==> src/rtl/rs_encoder_15_11_if.sv <==
// Stream interface for the RS(15,11) encoder: data symbols in, codeword symbols out.
// The IN_ABORT signal exists only when RS_ENC_ABORT_EN is defined.
interface rs_encoder_15_11_if;
   localparam int unsigned SYM_W = 4;

   logic             IN_VALID;
   logic [SYM_W-1:0] IN_SYMBOL;
   logic             IN_READY;
   logic             OUT_VALID;
   logic [SYM_W-1:0] OUT_SYMBOL;
   logic             OUT_SOF;
   logic             OUT_EOF;
   logic             OUT_READY;
`ifdef RS_ENC_ABORT_EN
   logic             IN_ABORT;
`endif

   modport slave (
`ifdef RS_ENC_ABORT_EN
      input  IN_ABORT,
`endif
      input  IN_VALID, IN_SYMBOL, OUT_READY,
      output IN_READY, OUT_VALID, OUT_SYMBOL, OUT_SOF, OUT_EOF
   );

   modport master (
`ifdef RS_ENC_ABORT_EN
      output IN_ABORT,
`endif
      output IN_VALID, IN_SYMBOL, OUT_READY,
      input  IN_READY, OUT_VALID, OUT_SYMBOL, OUT_SOF, OUT_EOF
   );
endinterface

==> src/rtl/rs_encoder_15_11.sv <==
// Systematic RS(15,11) encoder over GF(16), p(x)=x^4+x+1: echoes 11 data symbols, then 4 LFSR parity symbols.
// Optional feature macro: RS_ENC_ABORT_EN (adds synchronous frame abort via IN_ABORT).
module rs_encoder_15_11 (
   input  logic                CLK,
   input  logic                RESET_GLOBAL,
   rs_encoder_15_11_if.slave   bus
);
   localparam int unsigned SYM_W = 4;
   localparam int unsigned N     = 15;
   localparam int unsigned K     = 11;
   localparam int unsigned PAR   = N - K;
   localparam int unsigned CNT_W = 4;

   localparam logic [SYM_W-1:0] G3 = 4'hD;
   localparam logic [SYM_W-1:0] G2 = 4'hC;
   localparam logic [SYM_W-1:0] G1 = 4'h8;
   localparam logic [SYM_W-1:0] G0 = 4'h7;

   typedef enum logic {ST_DATA, ST_PARITY} state_t;

   // Multiply by alpha, reducing x^4 back to x+1.
   function automatic logic [SYM_W-1:0] gf_xtime(input logic [SYM_W-1:0] a);
      return {a[SYM_W-2:0], 1'b0} ^ (a[SYM_W-1] ? 4'h3 : 4'h0);
   endfunction

   // Shift-and-add multiply; with a constant operand this folds to an XOR network.
   function automatic logic [SYM_W-1:0] gf_mul(input logic [SYM_W-1:0] a,
                                               input logic [SYM_W-1:0] b);
      logic [SYM_W-1:0] acc;
      logic [SYM_W-1:0] sh;
      acc = '0;
      sh  = a;
      for (int i = 0; i < SYM_W; i++) begin
         if (b[i]) acc = acc ^ sh;
         sh = gf_xtime(sh);
      end
      return acc;
   endfunction

   state_t                      r_state;
   logic [CNT_W-1:0]            r_count;
   logic [PAR-1:0][SYM_W-1:0]   r_lfsr;
   logic                        r_out_valid;
   logic [SYM_W-1:0]            r_out_symbol;
   logic                        r_out_sof;
   logic                        r_out_eof;

   state_t                      w_state;
   logic [CNT_W-1:0]            w_count;
   logic [PAR-1:0][SYM_W-1:0]   w_lfsr;
   logic                        w_out_valid;
   logic [SYM_W-1:0]            w_out_symbol;
   logic                        w_out_sof;
   logic                        w_out_eof;
   logic [SYM_W-1:0]            w_fb;
   logic                        w_slot_free;
   logic                        w_in_ready;
   logic                        w_accept;
   logic                        w_abort;

`ifdef RS_ENC_ABORT_EN
   assign w_abort = bus.IN_ABORT;
`else
   assign w_abort = 1'b0;
`endif

   assign w_slot_free = !r_out_valid || bus.OUT_READY;
   assign w_in_ready  = (r_state == ST_DATA) && w_slot_free && !w_abort;
   assign w_accept    = w_in_ready && bus.IN_VALID;

   // Next-state, LFSR and output-register logic.
   always_comb begin
      w_state      = r_state;
      w_count      = r_count;
      w_lfsr       = r_lfsr;
      w_out_valid  = r_out_valid;
      w_out_symbol = r_out_symbol;
      w_out_sof    = r_out_sof;
      w_out_eof    = r_out_eof;
      w_fb         = '0;

      if (w_abort) begin
         w_state     = ST_DATA;
         w_count     = '0;
         w_lfsr      = '0;
         w_out_valid = 1'b0;
         w_out_sof   = 1'b0;
         w_out_eof   = 1'b0;
      end else begin
         case (r_state)
            ST_DATA: begin
               if (w_accept) begin
                  w_fb         = bus.IN_SYMBOL ^ r_lfsr[PAR-1];
                  w_lfsr[3]    = r_lfsr[2] ^ gf_mul(w_fb, G3);
                  w_lfsr[2]    = r_lfsr[1] ^ gf_mul(w_fb, G2);
                  w_lfsr[1]    = r_lfsr[0] ^ gf_mul(w_fb, G1);
                  w_lfsr[0]    = gf_mul(w_fb, G0);
                  w_out_symbol = bus.IN_SYMBOL;
                  w_out_valid  = 1'b1;
                  w_out_sof    = (r_count == '0);
                  w_out_eof    = 1'b0;
                  if (r_count == CNT_W'(K - 1)) begin
                     w_state = ST_PARITY;
                     w_count = '0;
                  end else begin
                     w_count = r_count + CNT_W'(1);
                  end
               end else if (w_slot_free) begin
                  w_out_valid = 1'b0;
                  w_out_sof   = 1'b0;
                  w_out_eof   = 1'b0;
               end
            end
            ST_PARITY: begin
               if (w_slot_free) begin
                  w_out_symbol = r_lfsr[PAR-1];
                  w_out_valid  = 1'b1;
                  w_out_sof    = 1'b0;
                  w_out_eof    = (r_count == CNT_W'(PAR - 1));
                  w_lfsr       = {r_lfsr[PAR-2:0], SYM_W'(0)};
                  if (r_count == CNT_W'(PAR - 1)) begin
                     w_state = ST_DATA;
                     w_count = '0;
                  end else begin
                     w_count = r_count + CNT_W'(1);
                  end
               end
            end
            default: w_state = ST_DATA;
         endcase
      end
   end

   always_ff @(posedge CLK or posedge RESET_GLOBAL) begin
      if (RESET_GLOBAL) begin
         r_state      <= ST_DATA;
         r_count      <= '0;
         r_lfsr       <= '0;
         r_out_valid  <= 1'b0;
         r_out_symbol <= '0;
         r_out_sof    <= 1'b0;
         r_out_eof    <= 1'b0;
      end else begin
         r_state      <= w_state;
         r_count      <= w_count;
         r_lfsr       <= w_lfsr;
         r_out_valid  <= w_out_valid;
         r_out_symbol <= w_out_symbol;
         r_out_sof    <= w_out_sof;
         r_out_eof    <= w_out_eof;
      end
   end

   assign bus.IN_READY   = w_in_ready;
   assign bus.OUT_VALID  = r_out_valid;
   assign bus.OUT_SYMBOL = r_out_symbol;
   assign bus.OUT_SOF    = r_out_sof;
   assign bus.OUT_EOF    = r_out_eof;
endmodule

==> src/flat_wrapper.sv <==
// flat-port wrapper written by rule: the top's interface ports become plain ports
module rs_encoder_15_11_flat 
  (CLK, RESET_GLOBAL, bus_IN_VALID, bus_IN_SYMBOL, bus_OUT_READY, bus_IN_READY, bus_OUT_VALID, bus_OUT_SYMBOL, bus_OUT_SOF, bus_OUT_EOF);
  rs_encoder_15_11_if bus_i ();
  input  logic CLK;
  input  logic RESET_GLOBAL;
  input wire logic [$bits(bus_i.IN_VALID)-1:0] bus_IN_VALID;
  input wire logic [$bits(bus_i.IN_SYMBOL)-1:0] bus_IN_SYMBOL;
  input wire logic [$bits(bus_i.OUT_READY)-1:0] bus_OUT_READY;
  output wire logic [$bits(bus_i.IN_READY)-1:0] bus_IN_READY;
  output wire logic [$bits(bus_i.OUT_VALID)-1:0] bus_OUT_VALID;
  output wire logic [$bits(bus_i.OUT_SYMBOL)-1:0] bus_OUT_SYMBOL;
  output wire logic [$bits(bus_i.OUT_SOF)-1:0] bus_OUT_SOF;
  output wire logic [$bits(bus_i.OUT_EOF)-1:0] bus_OUT_EOF;
  assign bus_i.IN_VALID = bus_IN_VALID;
  assign bus_i.IN_SYMBOL = bus_IN_SYMBOL;
  assign bus_i.OUT_READY = bus_OUT_READY;
  assign bus_IN_READY = bus_i.IN_READY;
  assign bus_OUT_VALID = bus_i.OUT_VALID;
  assign bus_OUT_SYMBOL = bus_i.OUT_SYMBOL;
  assign bus_OUT_SOF = bus_i.OUT_SOF;
  assign bus_OUT_EOF = bus_i.OUT_EOF;
  rs_encoder_15_11 u_core (.CLK(CLK), .RESET_GLOBAL(RESET_GLOBAL), .bus(bus_i));
endmodule
==> config.mk <==
export PLATFORM = ihp-sg13g2
export DESIGN_NAME = rs_encoder_15_11_flat
export DESIGN_NICKNAME = d
export VERILOG_FILES = /design/src/rtl/rs_encoder_15_11_if.sv /design/src/rtl/rs_encoder_15_11.sv /design/src/flat_wrapper.sv
export SDC_FILE = /design/constraint.sdc
export NUM_CORES = 1
export LEC_CHECK = 0
export ABC_CLOCK_PERIOD_IN_PS = 2100
export BUFFER_PORTS_ARGS = -buffer_cell sg13g2_buf_4
export CORE_MARGIN = 20
export CORE_UTILIZATION = 35
export DETAILED_ROUTE_END_ITERATION = 12
export HOLD_SLACK_MARGIN = 0.03
export PLACE_DENSITY = 0.58
export SKIP_CTS_REPAIR_TIMING = 1
export SYNTH_ARGS = -nofsm -noshare
export SYNTH_HDL_FRONTEND = slang
export SYNTH_SLANG_ARGS = --single-unit
==> constraint.sdc <==
create_clock -name CLK -period 2.1 [get_ports CLK]
set_input_delay 0.525 -clock CLK [delete_from_list [all_inputs] [get_ports CLK]]
set_output_delay 0.525 -clock CLK [all_outputs]
set_load 0.05 [all_outputs]
=== Word-level counts from Yosys, hierarchy flattened ===
Index checks and enable logic that the tools add are counted.

* Eq/ne operators: 5
* Reductions and logical operators: 7
* Bitwise logic cells: 13
* $add $sub $neg: 1
* Mux-type cells: 29

{| class="wikitable"
|+ Operators with widths
! operator !! number
|-
| 4-bit XOR || 12
|-
| 16-bit 2-to-1 mux || 2
|-
| 16-bit one-hot mux with 2 select lines || 1
|-
| 4-bit 2-to-1 mux || 6
|-
| 4-bit one-hot mux with 2 select lines || 2
|-
| 1-bit 2-to-1 mux || 11
|-
| 1-bit one-hot mux with 2 select lines || 4
|-
| 2-bit 2-to-1 mux || 3
|-
| 4-bit by 1-bit adder with 4-bit output, second input constant || 1
|-
| 4-bit by 2-bit == test with 1-bit output, second input constant || 1
|-
| 4-bit == test, second input constant || 1
|-
| 4-bit zero test || 1
|-
| 2-bit AND reduction || 2
|-
| 3-bit by 1-bit inequality test with 1-bit output, second input constant || 1
|-
| 1-bit logical AND || 2
|-
| 2-bit by 1-bit inequality test with 1-bit output, second input constant || 1
|-
| 2-bit inequality test, second input constant || 1
|-
| 1-bit zero test || 1
|-
| 1-bit logical OR || 1
|-
| 1-bit inverter || 1
|}

* Input port bits: 8
* Output and inout bits: 8
* Register bits after elaboration: 28
* Word-level logic and storage cells: 65

=== Longest topological paths before layout ===
Gate-level depths: netlist of run 1.

* Depth in word-level cells: 11
* Depth in mapped cells: 7
* Gate-level depth less buffers: 4

=== Worst setup path before layout of run 1 ===
Ideal clock, no wire load.

* Kind: input port to flip-flop
* From: in bus_IN_SYMBOL[1]
* To: reg u_core.r_lfsr[12] in the netlist's numbering
* Arrival: 1,376 ps
* Slack: 602 ps
* Stages: 4
* Library setup time: 122 ps
* Path through: xnor2_1 > xnor2_1 > xor2_1 > mux2_1

* Word-level cells in the longest chain between the ends: 9

{| class="wikitable"
|+ Ends and longest elaborated chain
! item !! RTL line !! text
|-
| from (decl) || flat_wrapper.sv:8 || <nowiki>input wire logic [$bits(bus_i.IN_SYMBOL)-1:0] bus_IN_SYMBOL;</nowiki>
|-
| 4-bit XOR || rs_encoder_15_11.sv:93 || <nowiki>w_fb = bus.IN_SYMBOL ^ r_lfsr[PAR-1];</nowiki>
|-
| 4-bit XOR (2 in series) || rs_encoder_15_11.sv:23 || <nowiki>return {a[SYM_W-2:0], 1'b0} ^ (a[SYM_W-1] ? 4'h3 : 4'h0);</nowiki>
|-
| 2-bit 2-to-1 mux || rs_encoder_15_11.sv:23 ||
|-
| 4-bit XOR || rs_encoder_15_11.sv:23 ||
|-
| 4-bit XOR || rs_encoder_15_11.sv:34 || <nowiki>if (b[i]) acc = acc ^ sh;</nowiki>
|-
| 4-bit XOR || rs_encoder_15_11.sv:94 || <nowiki>w_lfsr[3] = r_lfsr[2] ^ gf_mul(w_fb, G3);</nowiki>
|-
| 16-bit 2-to-1 mux || rs_encoder_15_11.sv:92 || <nowiki>if (w_accept) begin</nowiki>
|-
| 16-bit one-hot mux with 2 select lines || rs_encoder_15_11.sv:90 || <nowiki>case (r_state)</nowiki>
|-
| to (signal assigned) || rs_encoder_15_11.sv:146 || <nowiki>r_lfsr <= w_lfsr;</nowiki>
|-
| to (decl) || rs_encoder_15_11.sv:42 || <nowiki>logic [PAR-1:0][SYM_W-1:0] r_lfsr;</nowiki>
|}

No other way between the ends. The select of a mux whose other input is x is not followed.
A chain may end at the register's enable or synchronous reset.

=== Final worst setup path of run 1 ===
* From: in bus_IN_SYMBOL[2]
* To: reg u_core.r_lfsr[12] in the netlist's numbering

* Word-level cells in the longest chain between the ends: 9

{| class="wikitable"
|+ Ends and longest elaborated chain
! item !! RTL line
|-
| 4-bit XOR || rs_encoder_15_11.sv:93
|-
| 4-bit XOR || rs_encoder_15_11.sv:23
|-
| 2-bit 2-to-1 mux || rs_encoder_15_11.sv:23
|-
| 4-bit XOR || rs_encoder_15_11.sv:23
|-
| 4-bit XOR (2 in series) || rs_encoder_15_11.sv:34
|-
| 4-bit XOR || rs_encoder_15_11.sv:94
|-
| 16-bit 2-to-1 mux || rs_encoder_15_11.sv:92
|-
| 16-bit one-hot mux with 2 select lines || rs_encoder_15_11.sv:90
|}

No other way between the ends. The select of a mux whose other input is x is not followed.

==> results of run 1 <==
-- layout make-up --
class / instances / share of cell area
inverter: 7 / 0.01136
multi-input combinational: 145 / 0.4456
sequential: 28 / 0.4089
clock buffer: 5 / 0.02163
timing repair buffer: 37 / 0.1125
-- cell families after synthesis --
| kind of cell | Yosys count | synth area share |
|---|---|---|
| flip-flops | 28 | 0.4607 |
| AO/OA/AOI/OAI | 33 | 0.1036 |
| buffers and inverters | 17 | 0.03717 |
| multiplexers | 3 | 0.01828 |
| XOR/XNOR | 19 | 0.09263 |
| AND/OR/NAND/NOR | 90 | 0.2876 |
-- routing by layer --
metal / vias to the layer above / part of all wire / track usage
Metal5: - / 0 / 0
Metal4: 0 / 0.010 / 0
Metal3: 10 / 0.44 / 0.06696
Metal2: 609 / 0.55 / 0.1074
Metal1: 758 / - / -
-- power by group --
part	switching, mW	internal [mW]
Combinational	0.555	0.423
Clock	0.110	0.0882
Sequential	0.119	1.05
-- how the worst min path moves through the flow --
stage | startpoint | to | slack [ns] | cells after the start
final | u_core.bus.OUT_SYMBOL[0] | u_core.bus.OUT_SYMBOL[0] | 0.29 | 2
after global routing | u_core.bus.OUT_SYMBOL[0] | u_core.bus.OUT_SYMBOL[0] | 0.31 | 2
after CTS | u_core.bus.OUT_SYMBOL[0] | u_core.bus.OUT_SYMBOL[0] | 0.29 | 2
after detailed placement | u_core.bus.OUT_SYMBOL[0] | u_core.bus.OUT_SYMBOL[0] | 0.28 | 2
after global placement | u_core.bus.OUT_SYMBOL[0] | u_core.bus.OUT_SYMBOL[0] | 0.27 | 2
after floorplan | u_core.r_lfsr[4] | u_core.r_lfsr[4] | 0.27 | 2
-- tightest hold or removal path: stages (launching register included) --
cell and delay, ns:
dfrbpq_1 0.18, nand2_1 0.04, o21ai_1 0.04
-- through the flow --
| step | setup WS, ns | cell area, um^2 |
|---|---|---|
| floorplan | 0.6022 | 2977 |
| global placement | 0.4516 | 3282 |
| detailed placement | 0.3835 | 3282 |
| CTS | 0.5923 | 3355 |
| global route | 0.5498 | 3355 |
| finish | 0.6100 | 3355 |
-- registers in the layout (all words and copies together) (netlist names) --
name / flops
u_core.r_count: 4
u_core.bus.OUT_VALID: 1
u_core.r_state: 1
u_core.bus.OUT_EOF: 1
u_core.bus.OUT_SYMBOL: 4
u_core.r_lfsr: 16
u_core.bus.OUT_SOF: 1
-- layout by cell type (no fill, tap or decap), drive strengths merged, types with 8 or more instances in the layout --
cell,netlist,final
buf,10,42
xnor2,17,17
nand3,11,11
o21ai,24,24
nand2,24,24
and3,8,8
dfrbpq,28,28
nand4,11,11
nor2,9,9
==> results.txt, run 1 <==
Final ANT Viol Nets - 0
Routed Metal2 length - 2811 um
Initial antenna violation count - 0
Longest Clk Path Bufs - 2
Syn Area/Cell - 15.67 um^2
Routability cong. - 0.4650
1st-pass router iterations - 4
Die width - 132.2 um
Ports - 16
R2R cell count - 4
Pin count of the biggest net entering global routing - 9
Routed WL - 5102 um
FF/Latch Area - 0.001372 mm^2
Relative slew slack - 0.8403
End of the critical path - u_core.r_lfsr[12]
Worst R2R Start - u_core.r_lfsr[14]
Final setup TNS - 0 ns
Clock Skews - 0.002927 ns
Std cell rows - 23
Hold crit path type - reg2reg
Max-cap viol count - 0
Via count - 1,377
R2r setup slk - 0.78 ns
Fin crit share - 0.7095
Overall power - 2.346 mW
WP buf/inv - 1
CTS H-tree lvls - 2
Largest area contributor in the netlist - dfrbpq_1
Initial Util - 0.3735
Synthesized area - 0.002977 mm^2
Worst EP required - 2.18 ns
Number of global-route vias before repair - 1,453
Die height - 132.2 um
Slew Limit Fails - 0
Antenna cell count - 0
Pwr Density - 699.3 mW/mm^2
Gate Count Post-Synth - 190
# Taps - 0
Metal3 wire length - 2240 um
Final Setup Violations - 0
Port Buf Inserts - 15
Worst Setup End Kind - flip-flop
Peak VDD IR - 4.478 mV
Synth cell types - 25
Placed cell count - 217
Status - finished, final reports clean
Worst path cell trace - buf_4 -> xnor2_1 -> xnor2_1 -> xor2_1 -> mux2_1
Multi-input logic area - 0.001495 mm^2
Slowest stage delay, CP - 0.40 ns
Global-route wire length before repair - 8366 um
Gr usage total - 0.04233
Peak Freq - 671.1 MHz
DR iter-0 viols - 57
Synth top area share - 0.4607
Share of cells above drive strength 1 - 0.09910
CTS tree - done
Layout fillers - 510
Hold WS - 0.2863 ns
Post-synth top cells - 28 x dfrbpq_1, 24 x nand2_1, 24 x o21ai_1
DR WL/cell - 22.98 um
Core Footprint - 0.007971 mm^2
Root buf cell - buf_4
Cell family with most CP delay - XOR/XNOR gates
Seq/Total Area, Yosys - 0.4607
Post-DP HPWL - 3878 um
DR WL Metal4 - 51 um
Yosys reg bits - 28
Skew-Pair Late Insertion Delay - 0.20 ns
Unrepaired setup endpoints after global routing - no
Total grt overflow - 0
Num CTS Buffers - 5
Via-per-instance ratio - 6.203
Area growth from synthesis to layout - 12.68%
Leak - 299.9 nW
Total die area - 0.01749 mm^2
Synth top area cells - dfrbpq_1 46%, xnor2_1 8.3%, o21ai_1 7.3%
Worst-margin pin slew - 0.4004 ns
Most numerous cell on the critical path - xnor2_1
Util after Layout - 0.4209
CP Launch Type - primary input
Syn Nets - 198
Slowest cell on crit path - xnor2_1
# DRC - 0
Layout Nets - 232
Crit path DAT - 1.57 ns
Clock sink count - 28
Clk pin slew, worst setup/hold paths - 0.05 ns
Max-fanout violation count - 0
R2r endpoint - u_core.r_lfsr[12]
Final hold violation count - 0
Main flop type after synthesis - dfrbpq_1
Setup CP Type - in2reg
Synthesis Warnings - 1
Top-count cell post-synth - dfrbpq_1
Critical path origin - bus_IN_SYMBOL[2]
CP max FO - 8
Crit path time final - 1.490 ns
Stages on the worst setup path - 5
Final cell count without fillers - 222
No activity file was read; power rests on OpenSTA's default activity.
==> inputs of run 2 (changes only) <==
Settings changed: ABC_CLOCK_PERIOD_IN_PS 2100 to 1250, PLACE_DENSITY 0.58 to 0.6.
Clock period 2.1 ns to 1.25 ns, I/O delays scaled along.
==> run 2 against run 1 <==
  * Register-to-register slack lost 0.61 ns
  * First-iteration DRC count up 44%
  * Power increased by 72%
  * Final area is 2.3% higher
  * Clock-buffer cell count is the same
  * Global-route usage up 0.070 points
  * Critical endpoint is now u_core.bus.OUT_SYMBOL[1]
  * Highest routed layer unchanged
==> results.txt, run 2 (synthesized netlist as in run 1, its figures left out) <==
Via count - 1,453 (+5.5%)
Number of global-route vias before repair - 1,526 (+5.0%)
CTS tree - done
# Taps - 0 (unchanged)
Slew Limit Fails - 0 (unchanged)
Overall power - 4.028 mW (+72%)
Fin crit share - 0.8664
1st-pass router iterations - 4 (unchanged)
Slowest stage delay, CP - 0.25 ns (-0.15 ns)
# DRC - 0 (unchanged)
Hold crit path type - reg2reg
Layout fillers - 494 (-3.1%)
Layout Nets - 239 (+3.0%)
DR iter-0 viols - 82 (+44%)
Area growth from synthesis to layout - 15.30%
Largest Register - u_core.r_lfsr
Routed WL - 5187 um (+1.7%)
Final instance area - 0.003433 mm^2 (+2.3%)
Num CTS Buffers - 5 (unchanged)
Max reg flops - 16 (unchanged)
Relative slew slack - 0.9117 (+0.07136)
Clk pin slew, worst setup/hold paths - 0.05 ns (about the same)
Total grt overflow - 0 (unchanged)
Peak VDD IR - 7.231 mV (+61%)
Final Setup Violations - 0 (unchanged)
Post-DP HPWL - 3927 um (+1.3%)
Die width - 132.2 um (unchanged)
Clock sink count - 28 (unchanged)
Final hold violation count - 0 (unchanged)
Leading cell type in the layout, fill and taps excluded - dfrbpq_1
Pwr Density - 1173 mW/mm^2 (+68%)
Std cell rows - 23 (unchanged)
Leak - 300.0 nW (about the same)
Worst Setup End Kind - flip-flop
Max-fanout violation count - 0 (unchanged)
Share of cells above drive strength 1 - 0.1266 (+0.02754)
Skew-Pair Late Insertion Delay - 0.20 ns (about the same)
Port Buf Inserts - 15 (unchanged)
Clock Skews - 0.002667 ns (-0.0002597 ns)
Worst-margin pin slew - 0.2214 ns (-0.1789 ns)
Core Footprint - 0.007971 mm^2 (unchanged)
Initial antenna violation count - 0 (unchanged)
CP Launch Type - flip-flop
Final setup TNS - 0 ns (unchanged)
Via-per-instance ratio - 6.345 (+2.3%)
Gr usage total - 0.04303 (+0.0006959)
Worst EP required - 1.32 ns (-0.86 ns)
Slowest cell on crit path - dfrbpq_1
Max-cap viol count - 0 (unchanged)
Global-route wire length before repair - 8719 um (+4.2%)
Ports - 16 (unchanged)
Final ANT Viol Nets - 0 (unchanged)
Worst Setup Slack, final - 0.1670 ns (-0.4429 ns)
Die height - 132.2 um (unchanged)
Util after Layout - 0.4307 (+0.009788)
Peak Freq - 923.4 MHz
Crit path DAT - 1.15 ns (-0.42 ns)
Status - finished, final reports clean
Total die area - 0.01749 mm^2 (unchanged)
CTS H-tree lvls - 2 (unchanged)
Most frequent cells in the layout - 28 x dfrbpq_1, 24 x nand2_1, 24 x o21ai_1, 23 x buf_1, 20 x buf_4
Routability cong. - 0.4585 (-1.4%)
Root buf cell - buf_4
Setup CP Type - reg2reg
Dpl ws - 0.03816 ns (-0.3453 ns)
DP Area - 0.003358 mm^2 (+2.3%)
Initial Util - 0.3735 (unchanged)
Crit path time final - 1.083 ns
Most numerous cell on the critical path - nand2_1
Longest Clk Path Bufs - 2 (unchanged)
Antenna cell count - 0 (unchanged)
CP max FO - 8 (unchanged)
Worst path cell trace - or2_2 -> nand2_1 -> buf_2 -> buf_1 -> nand2_1 -> o21ai_1
Pin count of the biggest net entering global routing - 9 (unchanged)
Unrepaired setup endpoints after global routing - no
DR WL/cell - 22.65 um (-1.4%)
==> run 2: cell types whose count changed in the layout (fill, tap and decap cells not counted) <==
cell	previous run	this run
buf_2	0	5
buf_1	22	23
buf_8	0	1
or2_1	1	0
or2_2	0	1
==> run 2: report_power, final <==
part	switching [mW]	total (mW)	internal [mW]
sequential	0.220	1.99	1.77
combinational	0.935	1.70	0.769
clock	0.190	0.339	0.148
==> run 2: area by class of cell <==
cell class                 count  area (um^2)  area share
multi-input combinational    145         1497      0.4360
clock buffer                   5        72.58     0.02114
inverter                       7        38.10     0.01110
sequential                    28         1372      0.3996
timing repair buffer          44        453.6      0.1321
==> run 2: final timing paths <==
kind,startpoint,end,slack (ns),cells past startpoint
worst max-delay path,u_core.r_state,u_core.bus.OUT_SYMBOL[1],0.17,6
worst min-delay path,u_core.bus.OUT_SYMBOL[0],u_core.bus.OUT_SYMBOL[0],0.29,2
worst max register to register,u_core.r_state,u_core.bus.OUT_SYMBOL[1],0.17,6
worst min register to register,u_core.bus.OUT_SYMBOL[0],u_core.bus.OUT_SYMBOL[0],0.29,2
max in group asynchronous,RESET_GLOBAL,u_core.bus.OUT_SYMBOL[3],0.54,3
min in group asynchronous,RESET_GLOBAL,u_core.r_lfsr[4],0.44,2
==> run 2: layer usage <==
| layer | routed length, um | track usage | share of wire | vias up |
|---|---|---|---|---|
| Metal1 | - | - | - | 765 |
| Metal2 | 2671 | 0.1028 | 0.51 | 674 |
| Metal3 | 2445 | 0.07283 | 0.47 | 14 |
| Metal4 | 70 | 0 | 0.013 | 0 |
| Metal5 | 0 | 0 | 0 | - |
==> run 2: per-stage QoR <==
step           hold slack (ns)  instances
2_1_floorplan           0.2699        190
3_3_place_gp            0.2730        224
3_5_place_dp            0.2783        224
4_1_cts                 0.2925        229
5_1_grt                 0.3101        229
6_report                0.2870        229
==> run 2: worst max-delay path: cells and delay by family (launching register included) <==
family          cells  cell delay, ns
compound gates      1            0.04
buf+inv             2            0.29
flops               1            0.25
simple gates        3            0.38
==> inputs of run 3 (changes only) <==
==> constraint.sdc (replaced) <==
create_clock -name CLK -period 1.25 [get_ports CLK]
set_input_delay 0.0625 -clock CLK [delete_from_list [all_inputs] [get_ports CLK]]
set_output_delay 0.0625 -clock CLK [all_outputs]
set_load 0.05 [all_outputs]
==> run 3 against run 2 <==
  * Wire length grew 3.2%
  * Non-clock buffer count is 1 lower
  * Clock-buffer cell count did not move
  * Core utilization is 0.16 points lower
  * Worst setup slack better by 0.0064 ns
  * Critical path type unchanged
  * Final area decreased by 0.37%
  * Worst hold slack worse by 0.20 ns
  * Global-route usage up 0.070 points
  * Via count fell by 1.5%
  * Combinational power grew 2%
  * Final cell count fell by 0.44%
  * Clock skew up 0.0036 ns
==> results.txt, run 3 (synthesized netlist as in run 1, its figures left out) <==
Status - finished, final reports clean
Hold crit path type - in2reg
Clock Skews - 0.006272 ns (+0.003605 ns)
Gr usage total - 0.04373 (+0.0006959)
Max reg flops - 16 (unchanged)
Peak VDD IR - 4.683 mV (-35%)
Metal3 wire length - 2484 um (+1.6%)
Skew-Pair Late Insertion Delay - 0.20 ns (about the same)
Psw - 1.359 mW (+1.0%)
Peak Freq - 928.9 MHz (+0.59%)
Leading cell type in the layout, fill and taps excluded - dfrbpq_1
Total die area - 0.01749 mm^2 (unchanged)
Longest Clk Path Bufs - 2 (unchanged)
Largest Register - u_core.r_lfsr
Relative slew slack - 0.8725 (-0.03923)
Worst EP required - 1.31 ns (about the same)
Initial Util - 0.3735 (unchanged)
Final Setup Violations - 0 (unchanged)
Ports - 16 (unchanged)
Share of cells above drive strength 1 - 0.1140 (-0.01260)
CTS H-tree lvls - 2 (unchanged)
Routed WL - 5352 um (+3.2%)
Seq pwr share - 0.488 (-0.005)
DR WL/cell - 23.47 um (+3.6%)
Die height - 132.2 um (unchanged)
Clock sink count - 28 (unchanged)
Net switching share of the total power - 0.3364 (+0.002350)
Crit path DAT - 1.14 ns (about the same)
Initial antenna violation count - 0 (unchanged)
Slew Limit Fails - 0 (unchanged)
Unrepaired setup endpoints after global routing - no
Fin crit share - 0.8612 (-0.005118)
DR iter-0 viols - 75 (-8.5%)
Crit path time final - 1.077 ns (-0.006398 ns)
CP Launch Type - flip-flop
Pwr Density - 1181 mW/mm^2 (+0.68%)
Routed Metal2 length - 2709 um (+1.4%)
Core Footprint - 0.007971 mm^2 (unchanged)
Number of global-route vias before repair - 1,453 (-4.8%)
Util after Layout - 0.4291 (-0.001593)
Via-per-instance ratio - 6.276 (-1.1%)
Worst-margin pin slew - 0.3198 ns (+0.09837 ns)
Pin count of the biggest net entering global routing - 9 (unchanged)
# DRC - 0 (unchanged)
Setup CP Type - reg2reg
Area growth from synthesis to layout - 14.87%
Root buf cell - buf_4
Clock share of power - 0.083 (about the same)
Final hold violation count - 0 (unchanged)
Routability cong. - 0.4547 (-0.83%)
Internal Power - 2.681 mW (about the same)
Die width - 132.2 um (unchanged)
Clk pin slew, worst setup/hold paths - 0.05 ns (about the same)
Overall power - 4.041 mW (+0.31%)
Comb power frac - 0.430 (+0.007)
Max-cap viol count - 0 (unchanged)
Antenna cell count - 0 (unchanged)
Global-route wire length before repair - 8654 um (-0.75%)
DR WL Metal4 - 158 um (+130%)
Final ANT Viol Nets - 0 (unchanged)
# Taps - 0 (unchanged)
Num CTS Buffers - 5 (unchanged)
Leak - 301.7 nW (+0.56%)
Worst Setup End Kind - flip-flop
Layout Nets - 238 (-0.42%)
Total grt overflow - 0 (unchanged)
Port Buf Inserts - 15 (unchanged)
Post-DP HPWL - 4118 um (+4.9%)
Via count - 1,431 (-1.5%)
Max-fanout violation count - 0 (unchanged)
Std cell rows - 23 (unchanged)
CTS tree - done
1st-pass router iterations - 4 (unchanged)
Final setup TNS - 0 ns (unchanged)
CP max FO - 8 (unchanged)
Most frequent cells in the layout - 28 x dfrbpq_1, 24 x nand2_1, 24 x o21ai_1, 24 x buf_1, 20 x buf_4
==> run 3: per-layer routing <==
layer   vias to the layer above  track usage  share of wire
Metal1                      771            -              -
Metal2                      636       0.1050           0.51
Metal3                       24      0.07364           0.46
Metal4                        0            0          0.030
Metal5                        -            0              0
==> run 3: per-stage QoR <==
stage | std cells | cell area [um^2] | worst slack, ns | hold slack [ns]
after floorplan | 190 | 2977 | 0.04408 | 0.1943
after global placement | 221 | 3331 | 0.1648 | 0.2740
after detailed placement | 221 | 3331 | 0.1336 | 0.2782
after CTS | 226 | 3404 | 0.1113 | 0.08133
after global routing | 228 | 3420 | 0.07238 | 0.09331
final | 228 | 3420 | 0.1734 | 0.08791
==> run 3: final cells by class <==
| cell class | count | area [um^2] |
|---|---|---|
| sequential | 28 | 1372 |
| clock buffer | 5 | 72.58 |
| inverter | 7 | 38.10 |
| timing repair buffer | 43 | 442.7 |
| multi-input combinational | 145 | 1495 |
| fill | 484 | 4551 |
==> run 3: power groups by stage <==
stage / combinational [mW] / clock, mW / sequential, mW
final: 1.74 / 0.334 / 1.97
after global routing: 1.93 / 0.374 / 2.01
after CTS: 1.71 / 0.351 / 1.97
after detailed placement: 1.70 / 0 / 1.99
after global placement: 1.70 / 0 / 1.98
after floorplan: 1.12 / 0 / 2.07
==> run 3: critical path, stage by stage, from the launching register on <==
cell	delay [ns]
dfrbpq_1	0.19
nand2b_1	0.05
buf_1	0.17
buf_1	0.21
nand2_1	0.20
o21ai_1	0.13
==> run 3: worst paths after layout <==
check | startpoint | endpoint | slack (ns) | cells after the start
worst max-delay path | u_core.bus.OUT_VALID | u_core.r_lfsr[3] | 0.17 | 5
worst min-delay path | bus_IN_SYMBOL[1] | u_core.bus.OUT_SYMBOL[1] | 0.09 | 3
worst max register to register | u_core.bus.OUT_VALID | u_core.r_lfsr[3] | 0.17 | 5
worst min register to register | u_core.bus.OUT_SYMBOL[3] | u_core.bus.OUT_SYMBOL[3] | 0.29 | 2
max in group asynchronous | RESET_GLOBAL | u_core.bus.OUT_SYMBOL[3] | 0.70 | 3
min in group asynchronous | RESET_GLOBAL | u_core.r_count[3] | 0.25 | 2
